## config.mk

```make
export PLATFORM = asap7
export DESIGN_NAME = uart_tx_arbiter
export DESIGN_NICKNAME = d
export VERILOG_FILES = /design/src/rtl/uart_tx_arbiter.sv
export SDC_FILE = /design/constraint.sdc
export NUM_CORES = 1
export LEC_CHECK = 0
export ABC_AREA = 1
export CORE_ASPECT_RATIO = 0.8
export CORE_MARGIN = 0.5
export CORE_UTILIZATION = 55
export CORNER = WC
export CTS_BUF_LIST = BUFx16f_ASAP7_75t_R
export DETAILED_ROUTE_END_ITERATION = 6
export DONT_BUFFER_PORTS = 1
export GPL_TIMING_DRIVEN = 0
export HOLD_SLACK_MARGIN = 12.0
export PLACE_DENSITY_LB_ADDON = 0.25
export SYNTH_ARGS = -nofsm -noshare
export SYNTH_HDL_FRONTEND = slang
export SYNTH_SLANG_ARGS = --single-unit
export TNS_END_PERCENT = 5
```

## constraint.sdc

```tcl
# times in ps, capacitances in fF
create_clock -name clk_i -period 770 [get_ports clk_i]
set_clock_uncertainty 20 [all_clocks]
set_input_delay 38.5 -clock clk_i [delete_from_list [all_inputs] [get_ports clk_i]]
set_output_delay 38.5 -clock clk_i [all_outputs]
set_load 3 [all_outputs]
```

## src/rtl/uart_tx_arbiter.sv

```systemverilog
// Round-robin arbiter/sequencer sharing one uart_tx among N_REQ byte requesters.
// Optional WAIT-state watchdog is compiled in with `define UART_ARB_TIMEOUT_EN.
module uart_tx_arbiter #(
    parameter int unsigned N_REQ       = 4,
    parameter int unsigned DATA_W      = 8,
    parameter int unsigned TIMEOUT_CYC = 20000
) (
    input  logic                      clk_i,
    input  logic                      rst_ni,
    input  logic [N_REQ-1:0]          req_i,
    input  logic [N_REQ*DATA_W-1:0]   req_data_i,
    output logic [N_REQ-1:0]          grant_o,
    output logic [N_REQ-1:0]          ack_o,
    output logic                      busy_o,
    output logic                      tx_start_o,
    output logic [DATA_W-1:0]         din_o,
    input  logic                      tx_done_i,
    output logic                      timeout_err_o
);

    localparam int unsigned IdxW = (N_REQ > 1) ? $clog2(N_REQ) : 1;

    if (N_REQ < 2 || N_REQ > 8 || TIMEOUT_CYC < 1) begin : gen_bad_param
        $error("uart_tx_arbiter: parameter out of range");
    end

    typedef enum logic [1:0] {StIdle, StStart, StWait, StAck} state_e;

    state_e                  state_q, state_d;
    logic [N_REQ-1:0]        grant_q, grant_d;
    logic [N_REQ-1:0]        ack_q, ack_d;
    logic                    tx_start_q, tx_start_d;
    logic [DATA_W-1:0]       din_q, din_d;
    logic [IdxW-1:0]         win_q, win_d;
    logic [IdxW-1:0]         rr_ptr_q, rr_ptr_d;

    logic [DATA_W-1:0]       req_bytes [N_REQ];
    logic [IdxW-1:0]         cand;
    logic [IdxW-1:0]         win_idx;
    logic                    win_found;

    for (genvar g = 0; g < N_REQ; g++) begin : gen_bytes
        assign req_bytes[g] = req_data_i[g*DATA_W +: DATA_W];
    end

    // First set request searching upward from rr_ptr_q, wrapping modulo N_REQ.
    always_comb begin
        win_found = 1'b0;
        win_idx   = '0;
        cand      = '0;
        for (int k = 0; k < int'(N_REQ); k++) begin
            cand = IdxW'((int'(rr_ptr_q) + k) % int'(N_REQ));
            if (!win_found && req_i[cand]) begin
                win_found = 1'b1;
                win_idx   = cand;
            end
        end
    end

`ifdef UART_ARB_TIMEOUT_EN
    localparam int unsigned CntW = $clog2(TIMEOUT_CYC + 1);

    logic [CntW-1:0] cnt_q, cnt_d;
    logic            terr_q, terr_d;

    always_ff @(posedge clk_i or negedge rst_ni) begin
        if (!rst_ni) begin
            cnt_q  <= '0;
            terr_q <= 1'b0;
        end else begin
            cnt_q  <= cnt_d;
            terr_q <= terr_d;
        end
    end

    assign timeout_err_o = terr_q;
`else
    assign timeout_err_o = 1'b0;
`endif

    always_comb begin
        state_d    = state_q;
        grant_d    = grant_q;
        din_d      = din_q;
        win_d      = win_q;
        rr_ptr_d   = rr_ptr_q;
        ack_d      = '0;
        tx_start_d = 1'b0;
`ifdef UART_ARB_TIMEOUT_EN
        cnt_d      = cnt_q;
        terr_d     = 1'b0;
`endif
        unique case (state_q)
            StIdle: begin
                if (win_found) begin
                    state_d          = StStart;
                    win_d            = win_idx;
                    grant_d          = '0;
                    grant_d[win_idx] = 1'b1;
                    din_d            = req_bytes[win_idx];
                end
            end
            StStart: begin
                tx_start_d = 1'b1;
                state_d    = StWait;
`ifdef UART_ARB_TIMEOUT_EN
                cnt_d      = '0;
`endif
            end
            StWait: begin
                // A coincident tx_done wins over the watchdog.
                if (tx_done_i) begin
                    ack_d   = grant_q;
                    state_d = StAck;
                end
`ifdef UART_ARB_TIMEOUT_EN
                else if (cnt_q == CntW'(TIMEOUT_CYC - 1)) begin
                    ack_d   = grant_q;
                    terr_d  = 1'b1;
                    state_d = StAck;
                end else begin
                    cnt_d = cnt_q + 1'b1;
                end
`endif
            end
            StAck: begin
                grant_d  = '0;
                rr_ptr_d = (win_q == IdxW'(N_REQ - 1)) ? '0 : win_q + 1'b1;
                state_d  = StIdle;
            end
            default: state_d = StIdle;
        endcase
    end

    always_ff @(posedge clk_i or negedge rst_ni) begin
        if (!rst_ni) begin
            state_q    <= StIdle;
            grant_q    <= '0;
            ack_q      <= '0;
            tx_start_q <= 1'b0;
            din_q      <= '0;
            win_q      <= '0;
            rr_ptr_q   <= '0;
        end else begin
            state_q    <= state_d;
            grant_q    <= grant_d;
            ack_q      <= ack_d;
            tx_start_q <= tx_start_d;
            din_q      <= din_d;
            win_q      <= win_d;
            rr_ptr_q   <= rr_ptr_d;
        end
    end

    assign grant_o    = grant_q;
    assign ack_o      = ack_q;
    assign busy_o     = (state_q != StIdle);
    assign tx_start_o = tx_start_q;
    assign din_o      = din_q;

endmodule
```

==> flow_metrics.env, run 1 <==
export IMPL_diodes=0
export IMPL_maxSlewHeadroom_pct=51.8
export IMPL_overflow=0
export IMPL_hp_class="primary input to register"
export IMPL_maxSlewViolCount=0
export IMPL_pin_count=58
export IMPL_synth_cell_types=27
export IMPL_r2r_end="din_o[2]$_DFFE_PN0P_"
export IMPL_setup_viol=0
export IMPL_initial_core_util_pct=56.7
export IMPL_synth_avg_cell_area_um2=0.126
export IMPL_use_m3_pct=20.1
export IMPL_rr_startpoint="rr_ptr_q[0]$_DFFE_PN0P_"
export IMPL_yosysWarningCount=1
export IMPL_synth_top_area_share_pct=31.6
export IMPL_drc_errors=0
export IMPL_use_m2_pct=23.1
export IMPL_rows=23
export IMPL_drv_cap=0
export IMPL_crit_path_start_kind="register"
export IMPL_grtUsagem4_pct=4.36
export IMPL_dieArea_um2=65.3
export IMPL_cts_root_buffer="BUFx16f"
export IMPL_ys_top_cells_by_area="DFFASRHQNx1 (32%), NOR2x1 (11%), AOI21x1 (11%), NAND2x1 (9.2%), OAI21x1 (8.5%)"
export IMPL_r2r_worst_path_cells=12
export IMPL_fmax_ghz=1.74
export IMPL_r2r_slack_ps=195
export IMPL_grt_use_total_pct=9.99
export IMPL_synth_seq_cells=23
export IMPL_layout_drive_gt1_share_pct=24.4
export IMPL_grt_max_degree=24
export IMPL_final_common_cell="NOR2x1"
export IMPL_die_h_um=7.33
export IMPL_vias=1859
export IMPL_gp_congestion=0.524
export IMPL_wl_per_cell_um=1.50
export IMPL_netlist_area_um2=27.6
export IMPL_clk_latency_ps=50
export IMPL_num_fill_cells=276
export IMPL_clockBufferDepth=2
export IMPL_cts_max_level=1
export IMPL_status="finished clean"
export IMPL_cts_num_sinks=23
export IMPL_yosysTopAreaCell="DFFASRHQNx1"
export IMPL_grt_most_used_layer="M2"
export IMPL_fin_setup_tns_ps=0
export IMPL_grt_pass1_wl_um=826
export IMPL_clk_pin_slew_worst_paths_ps=15
export IMPL_worstMarginPinSlew_ps=154
export IMPL_dp_final_hpwl_um=358
export IMPL_first_pass_iters=2
export IMPL_synthCells=218
export IMPL_hold_start="tx_done_i"
export IMPL_hold_path_cell_count=3
export IMPL_drt_wl_total_um=474
export IMPL_drt_initial_drc_count=11
export IMPL_seq_area_frac_synth_pct=31.6
export IMPL_numCtsBuffers=3
export IMPL_viasPerCell=5.88
export IMPL_core_area_um2=48.6
export IMPL_post_route_period_util_pct=74.7
export IMPL_cts_tree="done"
export IMPL_worstHoldEndpoint="state_q[0]$_DFFE_PN0P_"
export IMPL_fin_crit_ps=575
export IMPL_grt_pass1_vias=1882
export IMPL_nets=310
export IMPL_drtAntennaViolNets=0
export IMPL_hold_viol=0
export IMPL_cp_arrival_ps=575
export IMPL_fp_dieW_um=8.91
export IMPL_rsz0062_at_grt="no"
export IMPL_port_buffers=0
export IMPL_cp_max_fo=10
export IMPL_most_common_layout_cells="NOR2x1 (36), BUFx2 (32), NAND2x1 (29)"
export IMPL_end_kind="register"
export IMPL_syn2layout_area_growth_pct=18.9
export IMPL_critPathKind="register to register"
export IMPL_cp_required_ps=770
==> stage by stage <==
| stage | instance area, um2 | utilization, % | cells | hold slack [ps] | setup WS [ps] |
|---|---|---|---|---|---|
| final | 32.8 | 67.4 | 316 | 13.6 | 195 |
| after global routing | 32.8 | 67.4 | 316 | 19.7 | 169 |
| after floorplan | 28.5 | - | 240 | -9.75 | 276 |
| after CTS | 32.8 | 67.4 | 316 | 16.2 | 202 |
| after detailed placement | 29.9 | 61.4 | 286 | -9.44 | 252 |
| after global placement | 29.9 | 61.4 | 286 | -9.35 | 254 |
==> what timing repair did <==
action                                 in CTS  in global routing
resized for setup                           0                  0
hold buffers                               26                  0
setup buffers                               0                  0
endpoints found under the hold margin      31                  0
==> final cells by class <==
class / count / area [um2] / area share (%)
Inverter: 31 / 1.43 / 4.36
Tap cell: 46 / 1.34 / 4.09
Sequential cell: 23 / 8.72 / 26.6
Clock buffer: 3 / 0.962 / 2.94
Clock inverter: 1 / 0.0583 / 0.178
Tie cell: 24 / 1.05 / 3.20
Multi-Input combinational cell: 148 / 15.7 / 47.8
Timing Repair Buffer: 26 / 1.90 / 5.78
Buffer: 14 / 1.66 / 5.07
==> registers in the layout, indices dropped and copies added (netlist names) <==
signal	count
tx_start_o	1
state_q	2
ack_o	4
din_o	8
rr_ptr_q	2
grant_o	4
win_q	2
==> cell usage after synthesis <==
master and instances:
DFFASRHQNx1 23, BUFx12f 2, NOR2x2 5, BUFx6f 3, NOR2x1 36, INVx2 2, AO21x1 4, BUFx2 6
AND2x2 6, TIELOx1 1, OAI21x1 20, NAND2x2 5, XOR2x2 2, NOR3x1 1, TIEHIx1 1, NAND2x1 29
AOI21x1 27, NAND3x2 1, BUFx3 3, OAI22x1 1, INVx1 28, INVx4 1, AO32x1 4, XNOR2x1 1
NAND3x1 1, AND3x1 4, OR3x1 1
==> worst max-delay path, stage by stage, from the launching register on <==
cell and delay [ps]:
DFFASRHQNx1 101, BUFx12f 43, XOR2x2 62, OAI21x1 26
NAND2x2 37, NAND3x1 36, NAND2x1 35, NOR2x2 42
NOR2x2 35, AOI21x1 22, BUFx2 35, AOI21x1 16
BUFx2 29
==> how the worst max path moves through the flow <==
stage                                 start                      to  slack (ps)  cells past startpoint
finish              rr_ptr_q[0]$_DFFE_PN0P_    din_o[2]$_DFFE_PN0P_         195                     12
floorplan           rr_ptr_q[0]$_DFFE_PN0P_  grant_o[3]$_DFFE_PN0P_         276                     11
CTS                 rr_ptr_q[0]$_DFFE_PN0P_    din_o[2]$_DFFE_PN0P_         202                     12
detailed placement  rr_ptr_q[0]$_DFFE_PN0P_  grant_o[3]$_DFFE_PN0P_         252                     11
global placement    rr_ptr_q[0]$_DFFE_PN0P_  grant_o[3]$_DFFE_PN0P_         254                     11
global route        rr_ptr_q[0]$_DFFE_PN0P_    din_o[2]$_DFFE_PN0P_         169                     12
==> cells by family after synthesis <==
kind of cell           after synthesis  synth area share [%]
XOR/XNOR                             3                  1.80
other                                2                 0.317
AO/OA/AOI/OAI                       56                  23.4
AND/OR/NAND/NOR                     89                  31.6
buffers and inverters               45                  11.2
flip-flops                          23                  31.6
==> metal layers <==
metal | routed length, um | vias to the layer above
M1 | - | 757
M2 | 187 | 962
M3 | 219 | 116
M4 | 53 | 24
M5 | 13 | 0
M6 | 0 | 0
M7 | 0 | -
Power of run 1 is left out: the tool's default activity adds up to more than one toggle a clock period on the data nets, which glitch-free logic cannot reach.
==> run 2, diff against run 1 <==
==> constraint.sdc (replaced) <==
# times in ps, capacitances in fF
create_clock -name clk_i -period 560 [get_ports clk_i]
set_clock_uncertainty 20 [all_clocks]
set_input_delay 28 -clock clk_i [delete_from_list [all_inputs] [get_ports clk_i]]
set_output_delay 28 -clock clk_i [all_outputs]
set_load 3 [all_outputs]
==> flow_metrics.env, run 2 (synthesized netlist as in run 1, its figures left out) <==
export IMPL_cts_num_sinks=23
export IMPL_die_h_um=7.33
export IMPL_dp_final_hpwl_um=358
export IMPL_numCtsBuffers=3
export IMPL_port_buffers=0
export IMPL_drtAntennaViolNets=0
export IMPL_worstMarginPinSlew_ps=151
export IMPL_cts_max_level=1
export IMPL_drt_wl_total_um=477
export IMPL_fin_util_pct=70.5
export IMPL_diodes=0
export IMPL_post_route_period_util_pct=97.0
export IMPL_maxSlewHeadroom_pct=52.7
export IMPL_drt_initial_drc_count=43
export IMPL_nets=328
export IMPL_rows=23
export IMPL_wl_per_cell_um=1.43
export IMPL_critPathKind="register to register"
export IMPL_hp_class="primary input to register"
export IMPL_status="finished clean"
export IMPL_overflow=0
export IMPL_place_inst=286
export IMPL_grt_max_degree=24
export IMPL_setup_viol=0
export IMPL_grt_pass1_vias=1961
export IMPL_use_m3_pct=21.0
export IMPL_fin_crit_ps=543
export IMPL_dieArea_um2=65.3
export IMPL_clk_pin_slew_worst_paths_ps=16
export IMPL_grt_use_total_pct=10.1
export IMPL_first_pass_iters=2
export IMPL_grt_pass1_wl_um=835
export IMPL_pin_count=58
export IMPL_end_kind="register"
export IMPL_initial_core_util_pct=56.7
export IMPL_layout_drive_gt1_share_pct=29.5
export IMPL_whs_ps=13.3
export IMPL_rsz0062_at_grt="yes"
export IMPL_most_common_layout_cells="BUFx2 (49), NOR2x1 (36), NAND2x1 (29)"
export IMPL_final_cells=334
export IMPL_gp_congestion=0.524
export IMPL_grtUsagem4_pct=3.91
export IMPL_drc_errors=0
export IMPL_cts_tree="done"
export IMPL_clockBufferDepth=2
export IMPL_drv_cap=0
export IMPL_hold_viol=0
export IMPL_crit_path_start_kind="register"
export IMPL_syn2layout_area_growth_pct=24.4
export IMPL_core_area_um2=48.6
export IMPL_use_m2_pct=23.0
export IMPL_vias=1907
export IMPL_fp_dieW_um=8.91
export IMPL_grt_most_used_layer="M2"
export IMPL_largest_register_ffs=8
export IMPL_cts_root_buffer="BUFx16f"
export IMPL_cp_max_fo=10
export IMPL_viasPerCell=5.71
export IMPL_fmax_ghz=1.84
export IMPL_cp_arrival_ps=544
export IMPL_cp_required_ps=561
export IMPL_fin_setup_tns_ps=0
export IMPL_final_common_cell="BUFx2"
export IMPL_maxSlewViolCount=0
export IMPL_clk_latency_ps=51
run 2: routing by layer:
| layer | share of wire (%) | routed length (um) |
|---|---|---|
| M4 | 9.2 | 44 |
| M5 | 2.3 | 11 |
| M6 | 0 | 0 |
| M7 | 0 | 0 |
| M2 | 40 | 193 |
| M3 | 48 | 227 |
run 2: critical path, cell delays in order (launching register included):
cell and delay [ps]:
DFFASRHQNx1 101, BUFx12f 43, BUFx12f 33, NAND2x1 24, OAI21x1 24, NOR2x2 23, NOR2x1 28, AOI21x1 38
INVx1 31, NOR2x2 43, BUFx3 40, AO32x1 34, BUFx2 27
run 2: through the flow:
| step | cell area, um2 | setup WS [ps] |
|---|---|---|
| after floorplan | 28.5 | 65.8 |
| after global placement | 29.9 | 44.0 |
| after detailed placement | 29.9 | 41.7 |
| after CTS | 33.9 | 17.8 |
| after global routing | 34.3 | -5.18 |
| final | 34.3 | 17.0 |
run 2: timing repair:
action | CTS | global route
endpoints found under the hold margin | 36 | 0
gates resized for setup | 0 | 3
setup buffers | 0 | 3
endpoints found under the setup margin | 0 | 7
hold buffers | 41 | 0
run 2: cell type report:
cell class                 instances  area (um2)
timing repair buffer              44        3.22
tap                               46        1.34
tie                               24        1.05
inverter                          31        1.43
multi-input combinational        148        15.8
buffer                            14        1.72
fill                             261        14.3
clock buffer                       3       0.962
sequential                        23        8.72
clock inverter                     1      0.0583
run 2: worst paths after layout:
path	startpoint	to	slack, ps	depth (start not counted)
max reg2reg	rr_ptr_q[0]$_DFFE_PN0P_	grant_o[0]$_DFFE_PN0P_	17	12
max in group asynchronous	rst_ni	tx_start_o$_DFF_PN0_	457	3
min reg2reg	grant_o[0]$_DFFE_PN0P_	ack_o[0]$_DFF_PN0_	67	1
max	rr_ptr_q[0]$_DFFE_PN0P_	grant_o[0]$_DFFE_PN0P_	17	12
min in group asynchronous	rst_ni	din_o[6]$_DFFE_PN0P_	27	3
min	req_data_i[25]	din_o[1]$_DFFE_PN0P_	13	4
Power of run 2 is left out for the same reason.
==> run 3, diff against run 2 <==
==> constraint.sdc (replaced) <==
# times in ps, capacitances in fF
create_clock -name clk_i -period 540 [get_ports clk_i]
set_clock_uncertainty 20 [all_clocks]
set_input_delay 27 -clock clk_i [delete_from_list [all_inputs] [get_ports clk_i]]
set_output_delay 27 -clock clk_i [all_outputs]
set_load 3 [all_outputs]
==> flow_metrics.env, run 3 (synthesized netlist as in run 1, its figures left out) <==
export IMPL_dp_final_hpwl_um=358
export IMPL_power_mw=0.410
export IMPL_cts_tree="done"
export IMPL_irDropWorstVdd_v=0.00524
export IMPL_cp_required_ps=541
export IMPL_worstMarginPinSlew_ps=151
export IMPL_cts_max_level=1
export IMPL_rsz0062_at_grt="yes"
export IMPL_first_pass_iters=2
export IMPL_fp_dieW_um=8.91
export IMPL_clockBufferDepth=2
export IMPL_wl_per_cell_um=1.46
export IMPL_largest_register_ffs=8
export IMPL_most_common_layout_cells="BUFx2 (50), NOR2x1 (36), NAND2x1 (29)"
export IMPL_fmax_ghz=1.92
export IMPL_place_inst=286
export IMPL_powerDensity_nw_per_um2=12000
export IMPL_grt_pass1_wl_um=849
export IMPL_post_route_period_util_pct=96.3
export IMPL_power_frac_clock_pct=11.0
export IMPL_m4_length_um=50
export IMPL_grt_use_total_pct=10.2
export IMPL_r2r_slack_ps=20
export IMPL_swShare_pct=50.7
export IMPL_cp_max_fo=10
export IMPL_cts_root_buffer="BUFx16f"
export IMPL_diodes=0
export IMPL_drv_cap=0
export IMPL_grt_max_degree=24
export IMPL_numCtsBuffers=3
export IMPL_port_buffers=0
export IMPL_critPathKind="register to register"
export IMPL_drc_errors=0
export IMPL_sequentialPowerShare_pct=17.2
export IMPL_core_area_um2=48.6
export IMPL_fin_crit_ps=520
export IMPL_hp_class="primary input to register"
export IMPL_vias=1942
export IMPL_p_int_mw=0.202
export IMPL_grt_pass1_vias=1983
export IMPL_end_kind="register"
export IMPL_fin_area_um2=34.1
export IMPL_maxSlewViolCount=0
export IMPL_clk_latency_ps=51
export IMPL_viasPerCell=5.81
export IMPL_clk_pin_slew_worst_paths_ps=16
export IMPL_power_switching_mw=0.207
export IMPL_final_cells=334
export IMPL_place_ws_ps=21.7
export IMPL_final_common_cell="BUFx2"
export IMPL_place_area_um2=29.9
export IMPL_fin_util_pct=70.1
export IMPL_hold_viol=0
export IMPL_cp_arrival_ps=521
export IMPL_wl_m2_um=184
export IMPL_layout_drive_gt1_share_pct=29.2
export IMPL_m3_length_um=231
export IMPL_die_h_um=7.33
export IMPL_dieArea_um2=65.3
export IMPL_drt_wl_total_um=486
export IMPL_setup_ws_ps=19.7
export IMPL_overflow=0
export IMPL_power_frac_comb_pct=71.8
export IMPL_setup_viol=0
export IMPL_rows=23
export IMPL_initial_core_util_pct=56.7
export IMPL_gp_congestion=0.524
export IMPL_whs_ps=11.5
export IMPL_maxSlewHeadroom_pct=52.7
export IMPL_nets=328
export IMPL_fin_setup_tns_ps=0
export IMPL_drt_initial_drc_count=28
export IMPL_p_leak_nw=320
export IMPL_crit_path_start_kind="register"
export IMPL_pin_count=58
export IMPL_status="finished clean"
export IMPL_num_fill_cells=257
export IMPL_cts_num_sinks=23
export IMPL_drtAntennaViolNets=0
export IMPL_syn2layout_area_growth_pct=23.7
run 3: cell count changes in the layout (fill, tap and decap cells not counted):
cell	change
BUFx2	+1
BUFx3	+1
BUFx4f	-2
NAND3x1	+1
NAND3x2	-1
run 3: worst paths after layout:
path	from	end	cells past startpoint
max	rr_ptr_q[0]$_DFFE_PN0P_	grant_o[3]$_DFFE_PN0P_	11
min	req_data_i[31]	din_o[7]$_DFFE_PN0P_	5
max reg2reg	rr_ptr_q[0]$_DFFE_PN0P_	grant_o[3]$_DFFE_PN0P_	11
min reg2reg	grant_o[0]$_DFFE_PN0P_	ack_o[0]$_DFF_PN0_	1
max in group asynchronous	rst_ni	ack_o[1]$_DFF_PN0_	3
min in group asynchronous	rst_ni	din_o[4]$_DFFE_PN0P_	3
run 3: timing repair:
action,in CTS,in global routing
hold buffers,43,0
setup endpoints to repair,0,4
resized for setup,0,0
setup buffers,0,1
hold endpoints to repair,36,0
run 3: metal layers:
metal  track usage, %  vias up  share of wire (%)
M1                  -      793                  -
M4               4.04       28                 10
M7                  0        -                  0
M2               23.0     1002                 38
M6                  0        0                  0
M3               20.6      119                 48
M5               2.30        0                3.9
run 3: cell type report:
| class | count | area [um2] | area share [%] |
|---|---|---|---|
| plain buffers | 14 | 1.66 | 4.88 |
| clock buffers | 3 | 0.962 | 2.82 |
| clock inverters | 1 | 0.0583 | 0.171 |
| inverters | 31 | 1.43 | 4.19 |
| multi-input cells | 148 | 15.7 | 45.9 |
| flip-flops and latches | 23 | 8.72 | 25.6 |
| well taps | 46 | 1.34 | 3.93 |
| tie cells | 24 | 1.05 | 3.08 |
| repair buffers | 44 | 3.21 | 9.41 |
run 3: power groups by stage:
| stage | combinational [mW] | sequential (mW) | clock (mW) |
|---|---|---|---|
| 6_report | 0.294 | 0.0705 | 0.0450 |
| 5_1_grt | 0.311 | 0.0715 | 0.0466 |
| 4_1_cts | 0.294 | 0.0707 | 0.0450 |
| 3_5_place_dp | 0.288 | 0.0712 | 0 |
| 3_3_place_gp | 0.286 | 0.0707 | 0 |
| 2_1_floorplan | 0.264 | 0.0701 | 0 |
run 3: critical path, cell delays in order, from the launching register on:
cell,delay [ps]
DFFASRHQNx1,101
BUFx12f,43
XOR2x2,62
OAI21x1,27
NAND2x2,38
NAND2x2,23
INVx1,19
OAI21x1,23
BUFx6f,41
INVx2,22
AO32x1,39
BUFx2,27
Note: power is estimated with default switching activity, not from simulation.
